This design was run with a modified .lib file in place of the original IHP SG13G2 PDK's. Gate delays, capacitances and power were changed (see the excerpt below), so these are not the results of the original IHP SG13G2. The PDK's .lef, .gds and wire RC files are unchanged.

File: config.mk
export PLATFORM = ihp-sg13g2
export DESIGN_NAME = eth_fcs_check_flat
export DESIGN_NICKNAME = d
export VERILOG_FILES = /design/src/rtl/eth_fcs_check_if.sv /design/src/rtl/eth_fcs_check.sv /design/src/flat_wrapper.sv
export SDC_FILE = /design/constraint.sdc
export NUM_CORES = 1
export LEC_CHECK = 0
export ABC_CLOCK_PERIOD_IN_PS = 2600
export BUFFER_PORTS_ARGS = -buffer_cell sg13g2_buf_1
export CAP_MARGIN = 5
export CORE_ASPECT_RATIO = 0.8
export CORE_MARGIN = 30
export CORE_UTILIZATION = 60
export CTS_CLUSTER_SIZE = 5
export DETAILED_ROUTE_END_ITERATION = 8
export LIB_FILES = /design/modified/sg13g2_stdcell_typ_1p20V_25C.lib
export PLACE_DENSITY = 0.83
export SLEW_MARGIN = 25
export SYNTH_ARGS = -nofsm -noshare
export SYNTH_HDL_FRONTEND = slang
export SYNTH_SLANG_ARGS = --single-unit
export TNS_END_PERCENT = 10
File: constraint.sdc
create_clock -name clk -period 2.6 [get_ports clk]
set_input_delay 0.52 -clock clk [delete_from_list [all_inputs] [get_ports clk]]
set_output_delay 0.52 -clock clk [all_outputs]
set_load 0.01 [all_outputs]
File: src/rtl/eth_fcs_check_if.sv
// Bus bundle for the receive-side Ethernet FCS checker.
//   rx_dv/rx_valid/rx_data/rx_er : byte stream from the PHY side (after preamble/SFD strip)
//   out_data/out_valid/out_last  : payload stream towards the MAC RX parser (FCS stripped)
//   frame_done + status          : one-cycle end-of-frame status
// master: drives the RX stream and observes results; slave: the checker itself.
interface eth_fcs_check_if #(
  parameter int unsigned CNT_W = 16
);
  logic             rx_dv;
  logic             rx_valid;
  logic [7:0]       rx_data;
  logic             rx_er;
  logic [7:0]       out_data;
  logic             out_valid;
  logic             out_last;
  logic             frame_done;
  logic             frame_good;
  logic             fcs_err;
  logic             phy_err;
  logic             len_err;
  logic [CNT_W-1:0] frame_len;

  modport master (
    output rx_dv, rx_valid, rx_data, rx_er,
    input  out_data, out_valid, out_last,
    input  frame_done, frame_good, fcs_err, phy_err, len_err, frame_len
  );

  modport slave (
    input  rx_dv, rx_valid, rx_data, rx_er,
    output out_data, out_valid, out_last,
    output frame_done, frame_good, fcs_err, phy_err, len_err, frame_len
  );
endinterface

File: src/rtl/eth_fcs_check.sv
// Receive-side Ethernet FCS checker.
// Runs a reflected CRC32 over every accepted frame byte (FCS included), holds the
// last 5 bytes in a delay line so the 4 FCS bytes can be dropped and the final
// payload byte flagged with out_last, and reports a one-cycle frame status.
// Ports:
//   clk   : clock, all logic on posedge
//   rst_n : asynchronous active-low reset
//   bus   : eth_fcs_check_if.slave (RX stream in, payload stream + status out)
module eth_fcs_check #(
  parameter int unsigned MIN_BYTES = 64,
  parameter int unsigned MAX_BYTES = 1518,
  parameter int unsigned CNT_W     = 16
) (
  input  logic           clk,
  input  logic           rst_n,
  eth_fcs_check_if.slave bus
);

  localparam logic [31:0]      CRC_POLY    = 32'hEDB88320;
  localparam logic [31:0]      CRC_RESIDUE = 32'hDEBB20E3;
  localparam int unsigned      DEPTH       = 5;
  localparam logic [2:0]       DEPTH_V     = 3'(DEPTH);
  localparam logic [CNT_W-1:0] CNT_MAX     = '1;
  localparam logic [CNT_W-1:0] CNT_FCS     = CNT_W'(4);
  localparam logic [CNT_W-1:0] CNT_MIN     = CNT_W'(MIN_BYTES);
  localparam logic [CNT_W-1:0] CNT_LIM     = CNT_W'(MAX_BYTES);

  typedef enum logic [1:0] {
    WAIT_IDLE,
    IDLE,
    RECV
  } state_t;

  state_t                  state_q, state_d;
  logic [31:0]             crc_q, crc_d;
  logic [CNT_W-1:0]        cnt_q, cnt_d;
  logic [2:0]              held_q, held_d;
  logic [DEPTH-1:0][7:0]   buf_q, buf_d;   // [0] is the oldest byte
  logic                    phy_q, phy_d;   // sticky rx_er for the current frame

  logic [7:0]              out_data_q, out_data_d;
  logic                    out_valid_q, out_valid_d;
  logic                    out_last_q, out_last_d;
  logic                    done_q, done_d;
  logic                    good_q, good_d;
  logic                    fcs_err_q, fcs_err_d;
  logic                    phy_err_q, phy_err_d;
  logic                    len_err_q, len_err_d;
  logic [CNT_W-1:0]        flen_q, flen_d;

  logic                    accept;
  logic                    end_evt;
  logic                    fcs_bad;
  logic                    len_bad;

  // One byte through the reflected CRC32, LSB first.
  function automatic logic [31:0] crc32_byte(input logic [31:0] crc, input logic [7:0] data);
    logic [31:0] c;
    c = crc;
    for (int unsigned i = 0; i < 8; i++) begin
      c = (c >> 1) ^ ((c[0] ^ data[i]) ? CRC_POLY : '0);
    end
    return c;
  endfunction

  always_comb begin
    state_d     = state_q;
    crc_d       = crc_q;
    cnt_d       = cnt_q;
    held_d      = held_q;
    buf_d       = buf_q;
    phy_d       = phy_q;
    out_data_d  = '0;
    out_valid_d = 1'b0;
    out_last_d  = 1'b0;
    done_d      = 1'b0;
    good_d      = 1'b0;
    fcs_err_d   = 1'b0;
    phy_err_d   = 1'b0;
    len_err_d   = 1'b0;
    flen_d      = '0;

    accept  = bus.rx_dv && bus.rx_valid && ((state_q == IDLE) || (state_q == RECV));
    end_evt = (state_q == RECV) && !bus.rx_dv;
    fcs_bad = (crc_q != CRC_RESIDUE) || (cnt_q < CNT_FCS);
    len_bad = (cnt_q < CNT_MIN) || (cnt_q > CNT_LIM);

    unique case (state_q)
      WAIT_IDLE: if (!bus.rx_dv) state_d = IDLE;
      IDLE:      if (bus.rx_dv)  state_d = RECV;
      RECV:      if (!bus.rx_dv) state_d = IDLE;
      default:   state_d = WAIT_IDLE;
    endcase

    if (bus.rx_dv && bus.rx_er && (state_q != WAIT_IDLE)) phy_d = 1'b1;

    if (accept) begin
      crc_d = crc32_byte(crc_q, bus.rx_data);
      if (cnt_q != CNT_MAX) cnt_d = cnt_q + CNT_W'(1);
      if (held_q == DEPTH_V) begin
        // Delay line full: the oldest byte is certainly payload, release it.
        out_valid_d = 1'b1;
        out_data_d  = buf_q[0];
        buf_d       = {bus.rx_data, buf_q[DEPTH-1:1]};
      end else begin
        buf_d[held_q] = bus.rx_data;
        held_d        = held_q + 3'd1;
      end
    end

    if (end_evt) begin
      // The 4 newest held bytes are the FCS; only a 5th (oldest) one is payload.
      done_d    = 1'b1;
      fcs_err_d = fcs_bad;
      len_err_d = len_bad;
      phy_err_d = phy_q;
      good_d    = !fcs_bad && !len_bad && !phy_q;
      flen_d    = (cnt_q >= CNT_FCS) ? (cnt_q - CNT_FCS) : '0;
      if (held_q == DEPTH_V) begin
        out_valid_d = 1'b1;
        out_last_d  = 1'b1;
        out_data_d  = buf_q[0];
      end
      crc_d  = '1;
      cnt_d  = '0;
      held_d = '0;
      buf_d  = '0;
      phy_d  = 1'b0;
    end
  end

  always_ff @(posedge clk or negedge rst_n) begin
    if (!rst_n) begin
      state_q     <= WAIT_IDLE;
      crc_q       <= '1;
      cnt_q       <= '0;
      held_q      <= '0;
      buf_q       <= '0;
      phy_q       <= 1'b0;
      out_data_q  <= '0;
      out_valid_q <= 1'b0;
      out_last_q  <= 1'b0;
      done_q      <= 1'b0;
      good_q      <= 1'b0;
      fcs_err_q   <= 1'b0;
      phy_err_q   <= 1'b0;
      len_err_q   <= 1'b0;
      flen_q      <= '0;
    end else begin
      state_q     <= state_d;
      crc_q       <= crc_d;
      cnt_q       <= cnt_d;
      held_q      <= held_d;
      buf_q       <= buf_d;
      phy_q       <= phy_d;
      out_data_q  <= out_data_d;
      out_valid_q <= out_valid_d;
      out_last_q  <= out_last_d;
      done_q      <= done_d;
      good_q      <= good_d;
      fcs_err_q   <= fcs_err_d;
      phy_err_q   <= phy_err_d;
      len_err_q   <= len_err_d;
      flen_q      <= flen_d;
    end
  end

  assign bus.out_data   = out_data_q;
  assign bus.out_valid  = out_valid_q;
  assign bus.out_last   = out_last_q;
  assign bus.frame_done = done_q;
  assign bus.frame_good = good_q;
  assign bus.fcs_err    = fcs_err_q;
  assign bus.phy_err    = phy_err_q;
  assign bus.len_err    = len_err_q;
  assign bus.frame_len  = flen_q;

endmodule

File: src/flat_wrapper.sv
// flat-port wrapper written by rule: the top's interface ports become plain ports
module eth_fcs_check_flat 
#(
  parameter int unsigned MIN_BYTES = 64,
  parameter int unsigned MAX_BYTES = 1518,
  parameter int unsigned CNT_W     = 16
)
  (clk, rst_n, bus_rx_dv, bus_rx_valid, bus_rx_data, bus_rx_er, bus_out_data, bus_out_valid, bus_out_last, bus_frame_done, bus_frame_good, bus_fcs_err, bus_phy_err, bus_len_err, bus_frame_len);
  eth_fcs_check_if #(.CNT_W(CNT_W)) bus_i ();
  input  logic clk;
  input  logic rst_n;
  input wire logic [$bits(bus_i.rx_dv)-1:0] bus_rx_dv;
  input wire logic [$bits(bus_i.rx_valid)-1:0] bus_rx_valid;
  input wire logic [$bits(bus_i.rx_data)-1:0] bus_rx_data;
  input wire logic [$bits(bus_i.rx_er)-1:0] bus_rx_er;
  output wire logic [$bits(bus_i.out_data)-1:0] bus_out_data;
  output wire logic [$bits(bus_i.out_valid)-1:0] bus_out_valid;
  output wire logic [$bits(bus_i.out_last)-1:0] bus_out_last;
  output wire logic [$bits(bus_i.frame_done)-1:0] bus_frame_done;
  output wire logic [$bits(bus_i.frame_good)-1:0] bus_frame_good;
  output wire logic [$bits(bus_i.fcs_err)-1:0] bus_fcs_err;
  output wire logic [$bits(bus_i.phy_err)-1:0] bus_phy_err;
  output wire logic [$bits(bus_i.len_err)-1:0] bus_len_err;
  output wire logic [$bits(bus_i.frame_len)-1:0] bus_frame_len;
  assign bus_i.rx_dv = bus_rx_dv;
  assign bus_i.rx_valid = bus_rx_valid;
  assign bus_i.rx_data = bus_rx_data;
  assign bus_i.rx_er = bus_rx_er;
  assign bus_out_data = bus_i.out_data;
  assign bus_out_valid = bus_i.out_valid;
  assign bus_out_last = bus_i.out_last;
  assign bus_frame_done = bus_i.frame_done;
  assign bus_frame_good = bus_i.frame_good;
  assign bus_fcs_err = bus_i.fcs_err;
  assign bus_phy_err = bus_i.phy_err;
  assign bus_len_err = bus_i.len_err;
  assign bus_frame_len = bus_i.frame_len;
  eth_fcs_check #(.MIN_BYTES(MIN_BYTES), .MAX_BYTES(MAX_BYTES), .CNT_W(CNT_W)) u_core (.clk(clk), .rst_n(rst_n), .bus(bus_i));
endmodule
File: ihp-sg13g2_excerpts/config.mk
# From ihp-sg13g2/config.mk (excerpt)
# A value set with ?= is a default, which the design's own settings replace.
export DONT_USE_CELLS += \
sg13g2_lgcp_1 \
sg13g2_sighold \
sg13g2_slgcp_1 \
sg13g2_dfrbp_2
export IO_PLACER_V ?= Metal2
export IO_PLACER_H ?= Metal3
export MIN_ROUTING_LAYER    ?= Metal2
export MAX_ROUTING_LAYER    ?= Metal5
File: ihp-sg13g2_excerpts/tech.lef
# From ihp-sg13g2/lef/sg13g2_tech.lef (excerpt)
LAYER Metal2
  TYPE ROUTING ;
  DIRECTION VERTICAL ;
  PITCH 0.48 ;
  WIDTH 0.20 ;
END Metal2
LAYER Metal3
  TYPE ROUTING ;
  DIRECTION HORIZONTAL ;
  PITCH 0.42 ;
  WIDTH 0.20 ;
END Metal3
LAYER Metal4
  TYPE ROUTING ;
  DIRECTION VERTICAL ;
  PITCH 0.48 ;
  WIDTH 0.20 ;
END Metal4
LAYER Metal5
  TYPE ROUTING ;
  DIRECTION HORIZONTAL ;
  PITCH 0.42 ;
  WIDTH 0.20 ;
END Metal5
# From ihp-sg13g2/lef/sg13g2_stdcell.lef (excerpt)
SITE CoreSite
  CLASS CORE ;
  SIZE 0.48 BY 3.78 ;
END CoreSite
File: ihp-sg13g2_excerpts/setRC.tcl
# From ihp-sg13g2/setRC.tcl (excerpt)
# Resistance in kohm and capacitance in pF, per um of wire. Final timing uses extracted values instead.
set_layer_rc -layer Metal2 -resistance 2.53519E-03 -capacitance 1.69121E-04
set_layer_rc -layer Metal3 -resistance 1.54329E-03 -capacitance 1.82832E-04
set_layer_rc -layer Metal4 -resistance 6.31424E-04 -capacitance 1.66454E-04
set_layer_rc -layer Metal5 -resistance 6.84051E-04 -capacitance 8.57431E-05
set_wire_rc -signal -resistance 2.07259E-03 -capacitance 1.73072E-04
set_wire_rc -clock -resistance 2.48603E-03 -capacitance 1.44812E-04
File: ihp-sg13g2_excerpts/modified/cells.lib
/* Modified .lib (not the original IHP SG13G2 values) */
/* Excerpt of the modified library that the flow read. Cells: for some kinds of gate, the type with
   the most total area after synthesis (run 1). It also covers part of the worst setup path after
   layout (run 1). Some of that path's arcs have their delay table, with only the index points near
   the path's slews and loads. The other tables are samples, cut to their first index points.
   Everything else is left out. */
/* /design/modified/sg13g2_stdcell_typ_1p20V_25C.lib (modified) */
library (sg13g2_stdcell_typ_1p20V_25C) {
  delay_model : table_lookup;
  capacitive_load_unit (1,pf);
  leakage_power_unit : "1pW";
  time_unit : "1ns";
  voltage_unit : "1V";
  nom_voltage : 1.2;
  power_lut_template (POWER_7x7ds1) {
    variable_1 : input_transition_time;
    variable_2 : total_output_net_capacitance;
  }
  lu_table_template (TIMING_DELAY_7x7ds1) {
    variable_1 : input_net_transition;
    variable_2 : total_output_net_capacitance;
  }
  power_lut_template (passive_POWER_7x1ds1) {
    variable_1 : input_transition_time;
  }
  cell (sg13g2_a22oi_1) {
    area : 10.8486;
    cell_leakage_power : 211.075;
    pin (Y) {
      direction : "output";
      function : "!((A1*A2)+(B1*B2))";
      timing () {
        related_pin : "A1";
        timing_sense : negative_unate;
        timing_type : combinational;
        cell_rise (TIMING_DELAY_7x7ds1) {
          index_1 ("0.0186, 0.0966");
          index_2 ("0.001, 0.0234");
          values ( \
            "0.0535345, 0.183694", \
            "0.0812077, 0.216667" \
          );
        }
      }
    }
    pin (A1) {
      direction : "input";
      capacitance : 0.00282429;
      rise_capacitance : 0.00280332;
      fall_capacitance : 0.00284525;
    }
    pin (A2) {
      direction : "input";
      capacitance : 0.00281708;
      rise_capacitance : 0.00286382;
      fall_capacitance : 0.00277034;
    }
    pin (B1) {
      direction : "input";
      capacitance : 0.00276446;
      rise_capacitance : 0.0028893;
      fall_capacitance : 0.00263964;
    }
    pin (B2) {
      direction : "input";
      capacitance : 0.002744;
      rise_capacitance : 0.0028017;
      fall_capacitance : 0.00268632;
    }
  }
  cell (sg13g2_and2_1) {
    area : 9.072;
    cell_leakage_power : 112.84;
    pin (X) {
      direction : "output";
      function : "(A*B)";
      timing () {
        related_pin : "A";
        timing_sense : positive_unate;
        timing_type : combinational;
        cell_rise (TIMING_DELAY_7x7ds1) {
          index_1 ("0.0186, 0.0966, 0.174");
          index_2 ("0.001, 0.0234");
          values ( \
            "0.0543639, 0.110767", \
            "0.0807595, 0.137961", \
            "0.098081, 0.15596" \
          );
        }
      }
    }
    pin (A) {
      direction : "input";
      capacitance : 0.0019832;
      rise_capacitance : 0.00198461;
      fall_capacitance : 0.00198178;
    }
    pin (B) {
      direction : "input";
      capacitance : 0.00197817;
      rise_capacitance : 0.00201981;
      fall_capacitance : 0.00193654;
    }
  }
  cell (sg13g2_buf_1) {
    area : 7.2576;
    pin (X) {
      direction : "output";
      function : "A";
      timing () {
        related_pin : "A";
        timing_sense : positive_unate;
        timing_type : combinational;
        cell_rise (TIMING_DELAY_7x7ds1) {
          index_1 ("0.0186, 0.0966, 0.174, 0.3294");
          index_2 ("0.0234, 0.039, 0.0648, 0.108");
          values ( \
            "0.108396, 0.149358, 0.21697, 0.329911", \
            "0.140274, 0.181302, 0.248809, 0.361923", \
            "0.160532, 0.201482, 0.269102, 0.382065", \
            "0.190542, 0.231415, 0.298729, 0.411559" \
          );
        }
      }
    }
    pin (A) {
      direction : "input";
      capacitance : 0.00153911;
      rise_capacitance : 0.00155906;
      fall_capacitance : 0.00151915;
    }
  }
  cell (sg13g2_buf_8) {
    area : 23.5872;
    cell_leakage_power : 1080.6;
    pin (X) {
      direction : "output";
      function : "A";
    }
    pin (A) {
      direction : "input";
      capacitance : 0.00582473;
      rise_capacitance : 0.00592202;
      fall_capacitance : 0.00572745;
    }
  }
  cell (sg13g2_dfrbpq_1) {
    area : 48.9888;
    cell_leakage_power : 444.149;
    pin (Q) {
      direction : "output";
      function : "IQ";
      timing () {
        related_pin : "CLK";
        timing_sense : non_unate;
        timing_type : rising_edge;
        cell_fall (TIMING_DELAY_7x7ds1) {
          index_1 ("0.0186, 0.0966");
          index_2 ("0.0234, 0.039, 0.0648");
          values ( \
            "0.148474, 0.173049, 0.21361", \
            "0.175266, 0.199938, 0.240478" \
          );
        }
      }
    }
    pin (CLK) {
      direction : "input";
      capacitance : 0.00254811;
      rise_capacitance : 0.0027318;
      fall_capacitance : 0.00233379;
      internal_power () {
        rise_power (passive_POWER_7x1ds1) {
          index_1 ("0.0186, 0.0966, 0.174");
          values ( \
            "0.0100526, 0.00970106, 0.00972508" \
          );
        }
      }
    }
    pin (D) {
      direction : "input";
      capacitance : 0.00130605;
      rise_capacitance : 0.00129677;
      fall_capacitance : 0.00131534;
    }
    pin (RESET_B) {
      direction : "input";
      capacitance : 0.00467973;
      rise_capacitance : 0.00468886;
      fall_capacitance : 0.00467211;
    }
    ff (IQ,IQN) {
      clear : "RESET_B'";
      clocked_on : "CLK";
      next_state : "D";
    }
  }
  cell (sg13g2_inv_1) {
    area : 5.4432;
    cell_leakage_power : 74.9738;
    pin (Y) {
      direction : "output";
      function : "!(A)";
      timing () {
        related_pin : "A";
        timing_sense : negative_unate;
        timing_type : combinational;
        cell_rise (TIMING_DELAY_7x7ds1) {
          index_1 ("0.0186, 0.0966, 0.174");
          index_2 ("0.001, 0.0234");
          values ( \
            "0.0141896, 0.0585789", \
            "0.027485, 0.0878915", \
            "0.0341269, 0.111111" \
          );
        }
      }
    }
    pin (A) {
      direction : "input";
      capacitance : 0.00275275;
      rise_capacitance : 0.00280243;
      fall_capacitance : 0.00270308;
    }
  }
  cell (sg13g2_mux2_1) {
    area : 18.144;
    cell_leakage_power : 199.535;
    pin (X) {
      direction : "output";
      function : "(!S*A0)+(S*A1)";
      timing () {
        related_pin : "A0";
        timing_sense : positive_unate;
        timing_type : combinational;
        cell_rise (TIMING_DELAY_7x7ds1) {
          index_1 ("0.0186, 0.0966, 0.174");
          index_2 ("0.001, 0.0234, 0.039");
          values ( \
            "0.0505456, 0.0957274, 0.124127", \
            "0.0732667, 0.118661, 0.147123", \
            "0.0887282, 0.134694, 0.163247" \
          );
        }
      }
    }
    pin (A0) {
      direction : "input";
      capacitance : 0.00194638;
      rise_capacitance : 0.00197611;
      fall_capacitance : 0.00191666;
    }
    pin (A1) {
      direction : "input";
      capacitance : 0.00201923;
      rise_capacitance : 0.00204883;
      fall_capacitance : 0.00198962;
    }
    pin (S) {
      direction : "input";
      capacitance : 0.00353522;
      rise_capacitance : 0.00356761;
      fall_capacitance : 0.00350282;
    }
  }
  cell (sg13g2_nand2_1) {
    area : 7.2576;
    cell_leakage_power : 99.9321;
    pin (Y) {
      direction : "output";
      function : "!(A*B)";
    }
    pin (A) {
      direction : "input";
      capacitance : 0.00242418;
      rise_capacitance : 0.00245922;
      fall_capacitance : 0.00238914;
    }
    pin (B) {
      direction : "input";
      capacitance : 0.00250162;
      rise_capacitance : 0.00260067;
      fall_capacitance : 0.00240257;
    }
  }
  cell (sg13g2_nand3b_1) {
    area : 12.7008;
    pin (Y) {
      direction : "output";
      function : "!(!A_N*B*C)";
      timing () {
        related_pin : "C";
        timing_sense : negative_unate;
        timing_type : combinational;
        cell_fall (TIMING_DELAY_7x7ds1) {
          index_1 ("0.0966, 0.174");
          index_2 ("0.0234, 0.039");
          values ( \
            "0.238299, 0.336699", \
            "0.265679, 0.365361" \
          );
        }
      }
    }
    pin (A_N) {
      direction : "input";
      capacitance : 0.00186695;
      rise_capacitance : 0.00189212;
      fall_capacitance : 0.00184178;
    }
    pin (B) {
      direction : "input";
      capacitance : 0.0024974;
      rise_capacitance : 0.00258618;
      fall_capacitance : 0.0024086;
    }
    pin (C) {
      direction : "input";
      capacitance : 0.00251147;
      rise_capacitance : 0.00261337;
      fall_capacitance : 0.00240957;
    }
  }
  cell (sg13g2_nor2_1) {
    area : 7.2576;
    cell_leakage_power : 131.848;
    pin (Y) {
      direction : "output";
      function : "!(A+B)";
    }
    pin (A) {
      direction : "input";
      capacitance : 0.00310149;
      rise_capacitance : 0.00307242;
      fall_capacitance : 0.00313056;
    }
    pin (B) {
      direction : "input";
      capacitance : 0.00297744;
      rise_capacitance : 0.00305263;
      fall_capacitance : 0.00290225;
    }
  }
  cell (sg13g2_nor4_2) {
    area : 21.7728;
    pin (Y) {
      direction : "output";
      function : "!(A+B+C+D)";
      timing () {
        related_pin : "D";
        timing_sense : negative_unate;
        timing_type : combinational;
        cell_rise (TIMING_DELAY_7x7ds1) {
          index_1 ("0.174, 0.3294, 0.6408");
          index_2 ("0.001, 0.0468");
          values ( \
            "0.0981454, 0.369266", \
            "0.121644, 0.423367", \
            "0.156135, 0.520093" \
          );
        }
      }
    }
    pin (A) {
      direction : "input";
      capacitance : 0.00587406;
      rise_capacitance : 0.0058062;
      fall_capacitance : 0.00594191;
    }
    pin (B) {
      direction : "input";
      capacitance : 0.0058315;
      rise_capacitance : 0.00581381;
      fall_capacitance : 0.00584919;
    }
    pin (C) {
      direction : "input";
      capacitance : 0.0057855;
      rise_capacitance : 0.00581415;
      fall_capacitance : 0.00575685;
    }
    pin (D) {
      direction : "input";
      capacitance : 0.00564465;
      rise_capacitance : 0.00583305;
      fall_capacitance : 0.00545625;
    }
  }
  cell (sg13g2_o21ai_1) {
    area : 9.072;
    cell_leakage_power : 178.562;
    pin (Y) {
      direction : "output";
      function : "!((A1+A2)*B1)";
      timing () {
        related_pin : "A1";
        timing_sense : negative_unate;
        timing_type : combinational;
        cell_rise (TIMING_DELAY_7x7ds1) {
          index_1 ("0.0186, 0.0966, 0.174");
          index_2 ("0.001, 0.0234");
          values ( \
            "0.0407733, 0.136412", \
            "0.0581625, 0.15618", \
            "0.0694692, 0.173097" \
          );
        }
      }
      internal_power () {
        related_pin : "B1";
        rise_power (POWER_7x7ds1) {
          index_1 ("0.0186, 0.0966, 0.174");
          index_2 ("0.001, 0.0234");
          values ( \
            "0.00165709, 0.00215961", \
            "0.00150703, 0.00192866", \
            "0.00165211, 0.00178712" \
          );
        }
      }
    }
    pin (A1) {
      direction : "input";
      capacitance : 0.00249495;
      rise_capacitance : 0.00256349;
      fall_capacitance : 0.0024264;
    }
    pin (A2) {
      direction : "input";
      capacitance : 0.00247204;
      rise_capacitance : 0.00261038;
      fall_capacitance : 0.00233371;
    }
    pin (B1) {
      direction : "input";
      capacitance : 0.00237513;
      rise_capacitance : 0.00244172;
      fall_capacitance : 0.00230853;
    }
  }
  cell (sg13g2_or4_2) {
    area : 16.3296;
    cell_leakage_power : 216.008;
    pin (X) {
      direction : "output";
      function : "(A+B+C+D)";
      timing () {
        related_pin : "A";
        timing_sense : positive_unate;
        timing_type : combinational;
        cell_rise (TIMING_DELAY_7x7ds1) {
          index_1 ("0.0186, 0.0966, 0.174");
          index_2 ("0.001, 0.0468, 0.078");
          values ( \
            "0.0621719, 0.12267, 0.158154", \
            "0.0984792, 0.159177, 0.194632", \
            "0.12491, 0.187048, 0.222274" \
          );
        }
      }
    }
    pin (A) {
      direction : "input";
      capacitance : 0.00251656;
      rise_capacitance : 0.00252703;
      fall_capacitance : 0.00250609;
    }
    pin (B) {
      direction : "input";
      capacitance : 0.00244523;
      rise_capacitance : 0.0024767;
      fall_capacitance : 0.00241376;
    }
    pin (C) {
      direction : "input";
      capacitance : 0.00241423;
      rise_capacitance : 0.00246198;
      fall_capacitance : 0.00236648;
    }
    pin (D) {
      direction : "input";
      capacitance : 0.0023305;
      rise_capacitance : 0.00243353;
      fall_capacitance : 0.00222748;
    }
  }
  cell (sg13g2_xnor2_1) {
    area : 14.5152;
    cell_leakage_power : 237.616;
    pin (Y) {
      direction : "output";
      function : "!(A^B)";
      timing () {
        related_pin : "A";
        timing_sense : non_unate;
        timing_type : combinational;
        cell_rise (TIMING_DELAY_7x7ds1) {
          index_1 ("0.0186, 0.0966");
          index_2 ("0.001, 0.0234, 0.039");
          values ( \
            "0.0435169, 0.149132, 0.221078", \
            "0.0655502, 0.174866, 0.247103" \
          );
        }
      }
      internal_power () {
        related_pin : "B";
        rise_power (POWER_7x7ds1) {
          index_1 ("0.0186, 0.0966");
          index_2 ("0.001, 0.0234, 0.039");
          values ( \
            "0.00851149, 0.00847611, 0.00828301", \
            "0.00815069, 0.00831938, 0.00827839" \
          );
        }
      }
    }
    pin (A) {
      direction : "input";
      capacitance : 0.00460987;
      rise_capacitance : 0.00463708;
      fall_capacitance : 0.00458265;
    }
    pin (B) {
      direction : "input";
      capacitance : 0.00417241;
      rise_capacitance : 0.00418988;
      fall_capacitance : 0.00415495;
    }
  }
}
Results with the modified .lib:
# == After elaboration in Yosys (flattened, before gate mapping) ==
# Cells that the tools add are included.
# Widths: inputs -> output; s select.
# totals
register_bits,125
inputBits,13
out_inout_bits,31
wordCells,119
# classes
n_addsub,3
magnitude_cmp,6
n_eq_ne,8
n_mux,43
bitwise_logic,16
n_reduce_logical,24
# ops
cell,count
$mux 32,10
$xor 31x32->32,8
$mux 40,3
$mux 16,5
$bwmux 40,1
$mux 8,5
$ne 32x32->1 const B,1
$demux 8 s3,1
$add 16x1->16 const B,1
$ge 16x3->1 const B,1
$gt 16x11->1 const B,1
$lt 16x3->1 const B,1
$lt 16x7->1 const B,1
$ne 16x16->1 const B,1
$sub 16x3->16 const B,1
$mux 1,12
$mux 3,3
$logic_and 1x1->1,8
$reduce_bool 2->1,4
$xor 1x1->1,8
$reduce_and 2->1,3
$logic_not 1->1,4
$lt 3x4->1 const B,1
$mux 2,2
other kinds (11),14

# == Depth between registers and ports, before layout ==
# Gate-level depths: netlist (run 1).
# depth
ltp_word,26
mapped_depth,11
mapped_depth_nobuf,6

# == Worst setup path after synthesis (run 1) ==
# Ideal clock, no wire load.
# synth_timing
kind,input port to flip-flop
start,in bus_rx_dv
end,reg u_core.cnt_q[13]
setup_ns,0.084
arrival_ns,1.298
t_required_ns,2.516
slack_ns,1.218
cell_stages,9
n_path_buf,3
cell_sequence,buf_2 and2_1 buf_1 nand4_1 buf_4 nor3_2 nand3_1 and3_1 or3_1
# synth_via
elab_chain_len,4
word_cells_on_any_way,8
cone_classes,mux: 1; reduce/logical: 7
# synth_lines
item,line_no,rtl
from (decl),flat_wrapper.sv:12,input wire logic [$bits(bus_i.rx_dv)-1:0] bus_rx_dv;
$logic_not 1->1 / $logic_and 1x1->1 (equally long branches),"eth_fcs_check.sv:84, eth_fcs_check.sv:83",
"$logic_and 1x1->1, on equally long branches","eth_fcs_check.sv:84, eth_fcs_check.sv:83",
$reduce_bool 2->1 (no source line),n/a,
$reduce_and 2->1 (no source line),n/a,
to (signal assigned),eth_fcs_check.sv:152,cnt_q <= cnt_d;
to (decl),eth_fcs_check.sv:36,"logic [CNT_W-1:0] cnt_q, cnt_d;"
# Parallel ways exist; a longest one is shown, timed or not.
# A chain may end at the register's enable or synchronous reset.

# == Final worst setup path (run 1) ==
# layout_timing
start,reg u_core.cnt_q[3]
end,reg u_core.flen_q[6] (netlist: u_core.bus.frame_len[6])
# layout_via
elab_chain_len,3
word_cells_on_any_way,4
cone_classes,add/sub: 1; order compare: 1; mux: 2
# layout_lines
item,line_no,rtl
$sub 16x3->16 / $ge 16x3->1 (equally long branches),eth_fcs_check.sv:118,flen_d = (cnt_q >= CNT_FCS) ? (cnt_q - CNT_FCS) : '0;
$mux 16 *,eth_fcs_check.sv:118,
$mux 16 *,eth_fcs_check.sv:111,if (end_evt) begin
named net u_core.flen_d[6],eth_fcs_check.sv:49,"logic [CNT_W-1:0] flen_q, flen_d;"
to (signal assigned),eth_fcs_check.sv:164,flen_q <= flen_d;
to (decl),eth_fcs_check.sv:49,
# Mark *: on every way through the listed nets, which the timed path passes. The rest lies on a longest branch.

# == Cells and area after synthesis (run 1), for the excerpt's cell types ==
# synth_cells_by_type
cell,count,total_area_um2
dfrbpq_1,125,6123.6
xnor2_1,62,899.9
o21ai_1,92,834.6
nand2_1,59,428.2
a22oi_1,34,368.9
buf_8,10,235.9
and2_1,23,208.7
buf_1,28,203.2
nor2_1,26,188.7
inv_1,18,98.0
nor4_2,3,65.3
mux2_1,3,54.4
or4_2,1,16.3
nand3b_1,1,12.7
other types (19),183,2026.7
total,668,11765.1

# == Slew, load and delay along the final worst setup path (run 1) ==
# Extracted parasitics: loads include the wires, and delays are computed at the effective capacitance, not at the whole load.
# layout_path_start
kind,flip-flop to flip-flop
launch_clock_arrival_ns,0.2878
# layout_arcs
cell,pins,edges,input_wire_delay_ns,input_transition_ns,output_load_pF,cell_delay_ns
dfrbpq_1,CLK->Q,rise->fall,0.0000,0.0196,0.0313,0.1608
nor4_2,B->Y,fall->rise,0.0007,0.0720,0.0126,0.1822
nand3b_1,C->Y,rise->fall,0.0001,0.1541,0.0285,0.2907
nor4_2,D->Y,fall->rise,0.0003,0.2685,0.0171,0.2142
nand2_2,B->Y,rise->fall,0.0001,0.2069,0.0095,0.1048
nand2_2,B->Y,fall->rise,0.0001,0.0623,0.0273,0.0858
buf_1,A->X,rise->rise,0.0001,0.0812,0.0397,0.1761
buf_1,A->X,rise->rise,0.0004,0.1568,0.0386,0.1959
nor2_1,A->Y,rise->fall,0.0001,0.1532,0.0026,0.0645
# layout_capture
arrival_ns,1.7647
t_required_ns,2.8038
slack_ns,1.0391

Results with the modified .lib:
==> reports/metrics.csv, run 1 <==
stage;metric;value;unit
critical_path;crit path launch type;register;
power;Gate power share;24.8;%
yosys;Post-Syn Area;11800;um^2
clocking;Worst-Skew Late Latency;0.29;ns
timing;fin. max-slew vios;0;
power;Internal;5.55;mW
global_route;gr usage total;7.02;%
clocking;CTS tree;done;
yosys;largest area contributor in the netlist;dfrbpq_1;
timing;period utilization;60.0;%
layout;share of cells above drive strength 1;9.16;%
die;IO Count;44;
place;DP Wirelength;15.1;mm
route;wire per inst;27.3;um
layout;register area;6120;um^2
critical_path;crit end category;register;
clocking;clock root cell;buf_8;
yosys;Ys Warns;1;
critical_path;FF-to-FF path depth;8;
place;Final GP Congestion;0.516;
global_route;largest net degree at the start of global routing;17;
die;Well Taps;0;
critical_path;CP Depth;8;
die;Initial Utilization;60.5;%
clocking;clock buffer depth;3;
layout;Area Growth Syn to Fin;12.4;%
critical_path;Worst EP required;2.80;ns
power;clock power share;31.5;%
place;pre-CTS WS;0.886;ns
critical_path;crit-path cells;nor4_2 > nand3b_1 > nor4_2 > nand2_2 > nand2_2 > buf_1 > buf_1 > nor2_1;
run_status;failing checks;fanout limit;
die;die height;185;um
yosys;per-instance average area after synthesis;17.6;um^2
clocking;Setup Buffers After CTS;0;
critical_path;CP max stage delay;0.29;ns
power;P_sw;1.81;mW
critical_path;Buf+Inv Stages, Crit Path;2;
yosys;sequential area share after synthesis;52.0;%
yosys;top cell type's share of synthesized area;52.0;%
timing;worst setup margin;1.04;ns
timing;Worst Skew;0.00436;ns
timing;max-fanout violation count;1;
clocking;TritonCTS buffer count;49;
yosys;largest family of logic cells by synthesized area;simple AND/OR/NAND/NOR gates;
yosys;most area-consuming cells after synthesis;dfrbpq_1 52%, xnor2_1 7.6%, o21ai_1 7.1%;
global_route;GRT Residual Overflow;0;
run;Max-Cap Viols;0;
yosys;XOR/XNOR Fraction of Synth Area;10.2;%
timing;achievable clock frequency;0.641;GHz
worst_hold_path;Hold Path Class;register to register;
power;Sw Ratio;24.6;%
layout;Fillers;852;
yosys;Yosys reg bits;125;
layout;Nets;776;
timing;slew margin rel.;82.3;%
place;PortBufs;43;
global_route;global-route wire length before repair;33.5;mm
timing;worst-margin pin slew;0.444;ns
yosys;Net Count, Synth;681;
timing;Setup TNS;0;ns
die;Chip Width;217;um
timing;RSZ-0062 raised after global routing;no;
timing;Final min period;1.56;ns
power;Pwr Density;556;nW/um^2
power;Max VDD drop;7.90;mV
timing;WHS;0.195;ns
route;first-iteration detailed-routing DRC count;307;
die;Core ar.;19500;um^2
global_route;number of global-route vias before repair;5109;
layout;area of the multi-input gates;4650;um^2
route;Via-to-Cell Ratio;6.68;
critical_path;Worst path slowest cell;nand3b_1;
clocking;post-cts sizing count;0;
yosys;complex-gate fraction of the synthesized area;12.8;%
worst_hold_path;Min-Delay Path Depth;1;
global_route;initial antenna violation count;0;
yosys;Synth Instances;668;
critical_path;Max FO, Critical Path;7;
route;post-route DRC violation count;0;
run_status;outcome;finished with violations;
timing;Final Hold Viols;0;
timing;Final setup viols;0;
layout;ant diodes;0;
die;FP Rows;33;
route;Routed Antenna Nets;0;
yosys;post-synthesis simple-gate area fraction;16.1;%
clocking;Worst-path clk slew;0.02;ns
die;die area;40100;um^2
critical_path;Worst Path Arrival;1.76;ns
clocking;count of hold-fix buffers inserted at cts;0;
clocking;clock sinks;125;
yosys;Cell variety after synth;33;
route;total wire length;20.8;mm
critical_path;critical path class;register to register;
power;Pleak;607;nW
critical_path;delay-heaviest family, CP;simple AND/OR/NAND/NOR gates;
yosys;mux cell area share after synthesis;0.463;%
route;vias post-DR;5106;
power;share of power burned in registers;43.8;%
clocking;H-tree Lvls;5;
route;DRT Pass-1 Iters;4;
==> sequential cells by signal (all words and copies together) (netlist names) <==
name and flops:
u_core.buf_q 40, u_core.bus.fcs_err 1, u_core.bus.frame_done 1, u_core.bus.frame_good 1
u_core.bus.frame_len 16, u_core.bus.len_err 1, u_core.bus.out_data 8, u_core.bus.out_last 1
u_core.bus.out_valid 1, u_core.bus.phy_err 1, u_core.cnt_q 16, u_core.crc_q 32
u_core.held_q 3, u_core.phy_q 1, u_core.state_q 2
==> synth_stat cells (all sizes together) <==
cell type / instances
dfrbpq: 125
nor2: 37
xnor2: 62
nor2b: 7
nand3b: 1
nor4: 13
buf: 69
nor3: 9
nand3: 38
nand2b: 9
a21oi: 30
nand4: 8
inv: 19
or4: 1
mux2: 3
xor2: 21
and3: 2
a21o: 2
and2: 23
a22oi: 34
and4: 1
or3: 1
o21ai: 92
nand2: 61
==> kinds of logic after synthesis <==
group | Yosys count
xor+xnor | 83
flops | 125
mux | 3
simple gates | 211
buf+inv | 88
compound gates | 158
==> metal layers <==
layer,up-vias,global-route usage (%),wire length [um]
Metal5,-,0,7
Metal4,2,0.0663,797
Metal3,172,10.6,8790
Metal2,2380,18.4,11200
Metal1,2552,-,-
==> metrics by stage <==
stage	instance area (um^2)	power (mW)	utilization (%)	cells
after floorplan	11800	4.63	-	668
after global placement	11700	4.92	60.2	712
after detailed placement	11700	4.99	60.2	712
after CTS	13200	7.35	68.0	764
after global routing	13200	7.68	68.0	764
final	13200	7.36	68.0	764
==> power by group through the flow <==
stage | logic [mW] | clock network, mW | registers [mW]
floorplan | 1.50 | 0 | 3.13
global placement | 1.71 | 0 | 3.20
detailed placement | 1.77 | 0 | 3.22
CTS | 1.80 | 2.33 | 3.22
global route | 2.00 | 2.42 | 3.26
finish | 1.82 | 2.32 | 3.22
==> worst paths after layout <==
path / from / endpoint / slack, ns
worst max-delay path: u_core.cnt_q[3] / u_core.bus.frame_len[6] / 1.04
worst min-delay path: u_core.buf_q[6] / u_core.bus.out_data[6] / 0.20
worst max register to register: u_core.cnt_q[3] / u_core.bus.frame_len[6] / 1.04
worst min register to register: u_core.buf_q[6] / u_core.bus.out_data[6] / 0.20
max in group asynchronous: rst_n / u_core.crc_q[27] / 1.45
min in group asynchronous: rst_n / u_core.buf_q[13] / 0.47
==> layout by cell type (no fill, tap or decap), types with 21 or more instances in the layout <==
cell,instances
inv_1,21
a21oi_1,30
dfrbpq_1,125
a22oi_1,34
nor2_1,26
o21ai_1,92
buf_1,111
buf_8,33
nand3_1,38
xor2_1,21
xnor2_1,62
and2_1,23
nand2_1,59
==> cell type report <==
class,instances,share of cell area (%)
Sequential cell,125,46.3
Multi-Input combinational cell,455,35.2
Clock buffer,49,11.4
Timing Repair Buffer,113,6.23
Inverter,19,0.823
Clock inverter,3,0.123
(Power assumes the default switching activity.)
==> inputs of run 2 (changes only) <==
--- a/config.mk
+++ b/config.mk
@@ -5,7 +5,7 @@
 export SDC_FILE = /design/constraint.sdc
 export NUM_CORES = 1
 export LEC_CHECK = 0
-export ABC_CLOCK_PERIOD_IN_PS = 2600
+export ABC_CLOCK_PERIOD_IN_PS = 1450
 export BUFFER_PORTS_ARGS = -buffer_cell sg13g2_buf_1
 export CAP_MARGIN = 5
 export CORE_ASPECT_RATIO = 0.8
==> constraint.sdc (replaced) <==
create_clock -name clk -period 1.45 [get_ports clk]
set_input_delay 0.29 -clock clk [delete_from_list [all_inputs] [get_ports clk]]
set_output_delay 0.29 -clock clk [all_outputs]
set_load 0.01 [all_outputs]
Results with the modified .lib:
==> run 2 against run 1 <==
Effect of this change:
- worst hold slack lost 0.052 ns
- the flow still finishes with violations (fanout limit)
- combinational power grew 81%
- die area is the same
- fmax grew 17%
- register-to-register slack lost 0.92 ns
- first-iteration DRC count grew 8.1%
- sequential power grew 80%
- largest power group unchanged
- highest routed layer is now Metal4
- non-clock buffer count grew 18
==> reports/metrics.csv, run 2 (synthesized netlist as in run 1, its figures left out) <==
stage;metric;value;unit
clocking;H-tree Lvls;5;
power;Sw Ratio;24.7;%
timing;Final Hold Viols;0;
clocking;clock sinks;125;
global_route;grt peak-use layer;Metal2;
layout;largest register by flop count;u_core.buf_q;
route;Via-to-Cell Ratio;6.52;
timing;worst-margin pin slew;0.389;ns
worst_hold_path;Hold Path Class;input pin to register;
global_route;Metal2 usage;18.1;%
die;Initial Utilization;60.5;%
critical_path;Worst path slowest cell;nor4_2;
power;Max VDD drop;16.4;mV
timing;Final min period;1.33;ns
global_route;Metal3 GRT Util;11.2;%
layout;ant diodes;0;
timing;slew margin rel.;84.5;%
timing;fin. max-slew vios;0;
power;share of power burned in registers;43.7;%
power;clock power share;31.5;%
global_route;initial antenna violation count;0;
route;total wire length;21.4;mm
place;DP Wirelength;15.3;mm
global_route;number of global-route vias before repair;5120;
die;Well Taps;0;
global_route;global-route wire length before repair;34.0;mm
timing;Setup TNS;0;ns
global_route;largest net degree at the start of global routing;17;
run_status;failing checks;fanout limit;
die;IO Count;44;
power;Pwr Density;993;nW/um^2
timing;Final setup viols;0;
critical_path;FF-to-FF path depth;6;
clocking;post-cts sizing count;0;
layout;commonest non-fill, non-tap cell in the layout;buf_1;
place;PortBufs;43;
route;first-iteration detailed-routing DRC count;332;
critical_path;crit end category;register;
route;post-route DRC violation count;0;
critical_path;crit path launch type;register;
layout;Nets;794;
layout;share of cells above drive strength 1;9.08;%
timing;RSZ-0062 raised after global routing;no;
global_route;gr usage total;7.14;%
clocking;count of hold-fix buffers inserted at cts;0;
die;FP Rows;33;
timing;Worst Skew;0.00698;ns
die;die height;185;um
run_status;outcome;finished with violations;
layout;max reg flops;40;
layout;Fillers;860;
power;Gate power share;24.9;%
worst_hold_path;Min-Delay Path Depth;3;
layout;biggest regs;u_core.buf_q (40), u_core.crc_q (32);
power;P_sw;3.28;mW
route;wire per inst;27.4;um
clocking;clock buffer depth;3;
route;DRT Pass-1 Iters;4;
critical_path;Worst Path Arrival;1.54;ns
die;Chip Width;217;um
critical_path;critical path class;register to register;
critical_path;Worst EP required;1.66;ns
run;Max-Cap Viols;0;
die;Core ar.;19500;um^2
power;Pwr Total;13.3;mW
critical_path;Max FO, Critical Path;7;
clocking;Setup Buffers After CTS;0;
clocking;clock root cell;buf_8;
critical_path;crit-path cells;and4_1 > nand2_1 > nor4_2 > and3_1 > buf_1 > nand2b_1;
clocking;CTS tree;done;
global_route;GRT Residual Overflow;0;
place;Final GP Congestion;0.513;
timing;achievable clock frequency;0.751;GHz
clocking;Worst-Skew Late Latency;0.29;ns
layout;most frequent cells in the layout;128 x buf_1, 125 x dfrbpq_1, 92 x o21ai_1, 62 x xnor2_1, 59 x nand2_1;
clocking;Worst-path clk slew;0.02;ns
timing;max-fanout violation count;1;
layout;Area Growth Syn to Fin;13.5;%
power;Pleak;599;nW
die;die area;40100;um^2
timing;period utilization;91.8;%
critical_path;CP max stage delay;0.25;ns
route;vias post-DR;5099;
route;Routed Antenna Nets;0;
power;Internal;9.99;mW
clocking;TritonCTS buffer count;49;
global_route;Metal4 usage in global routing;0.0553;%
## run 2: cell types whose count changed in the layout (fill, tap and decap cells not counted), sizes merged
| cell | before | now |
|---|---|---|
| buf | 162 | 180 |
## run 2: final timing paths
path	startpoint	end	slack, ns
hold reg to reg	u_core.buf_q[5]	u_core.bus.out_data[5]	0.19
setup reg to reg	u_core.cnt_q[3]	u_core.cnt_q[12]	0.12
setup / recovery	u_core.cnt_q[3]	u_core.cnt_q[12]	0.12
min in group asynchronous	rst_n	u_core.buf_q[27]	0.29
hold / removal	bus_rx_er	u_core.phy_q	0.14
max in group asynchronous	rst_n	u_core.crc_q[25]	0.72
## run 2: final cells by class
type	instances	area [um^2]	share of cell area, %
Clock buffer	49	1500	11.3
Multi-Input combinational cell	455	4650	34.8
Clock inverter	3	16.3	0.122
Timing Repair Buffer	131	956	7.16
Sequential cell	125	6120	45.8
Inverter	19	109	0.815
## run 2: per-stage QoR
step / utilization [%] / hold WS [ns] / instance area (um^2) / worst slack, ns / std cells
3_5_place_dp: 60.8 / 0.187 / 11800 / 0.104 / 730
5_1_grt: 68.7 / 0.119 / 13400 / 0.0551 / 782
2_1_floorplan: - / 0.181 / 11800 / 0.298 / 668
4_1_cts: 68.7 / 0.123 / 13400 / 0.149 / 782
6_report: 68.7 / 0.143 / 13400 / 0.119 / 782
3_3_place_gp: 60.8 / 0.186 / 11800 / 0.164 / 730
## run 2: critical path, delay by kind of cell, from the launching register on
family        cells  cell delay (ns)
buf+inv           1             0.16
flops             1             0.18
simple gates      5             0.91
## run 2: layer usage
layer | part of all wire [%] | vias to the layer above | wire [um]
Metal5 | 0 | - | 0
Metal4 | 2.9 | 0 | 626
Metal3 | 44 | 134 | 9360
Metal2 | 53 | 2380 | 11400
Metal1 | - | 2585 | -
## run 2: power by group through the flow
stage | clock network (mW) | registers (mW) | logic, mW
5_1_grt | 4.37 | 5.85 | 3.59
3_5_place_dp | 0 | 5.80 | 3.21
6_report | 4.17 | 5.80 | 3.30
2_1_floorplan | 0 | 5.61 | 2.69
3_3_place_gp | 0 | 5.76 | 3.11
4_1_cts | 4.19 | 5.78 | 3.26
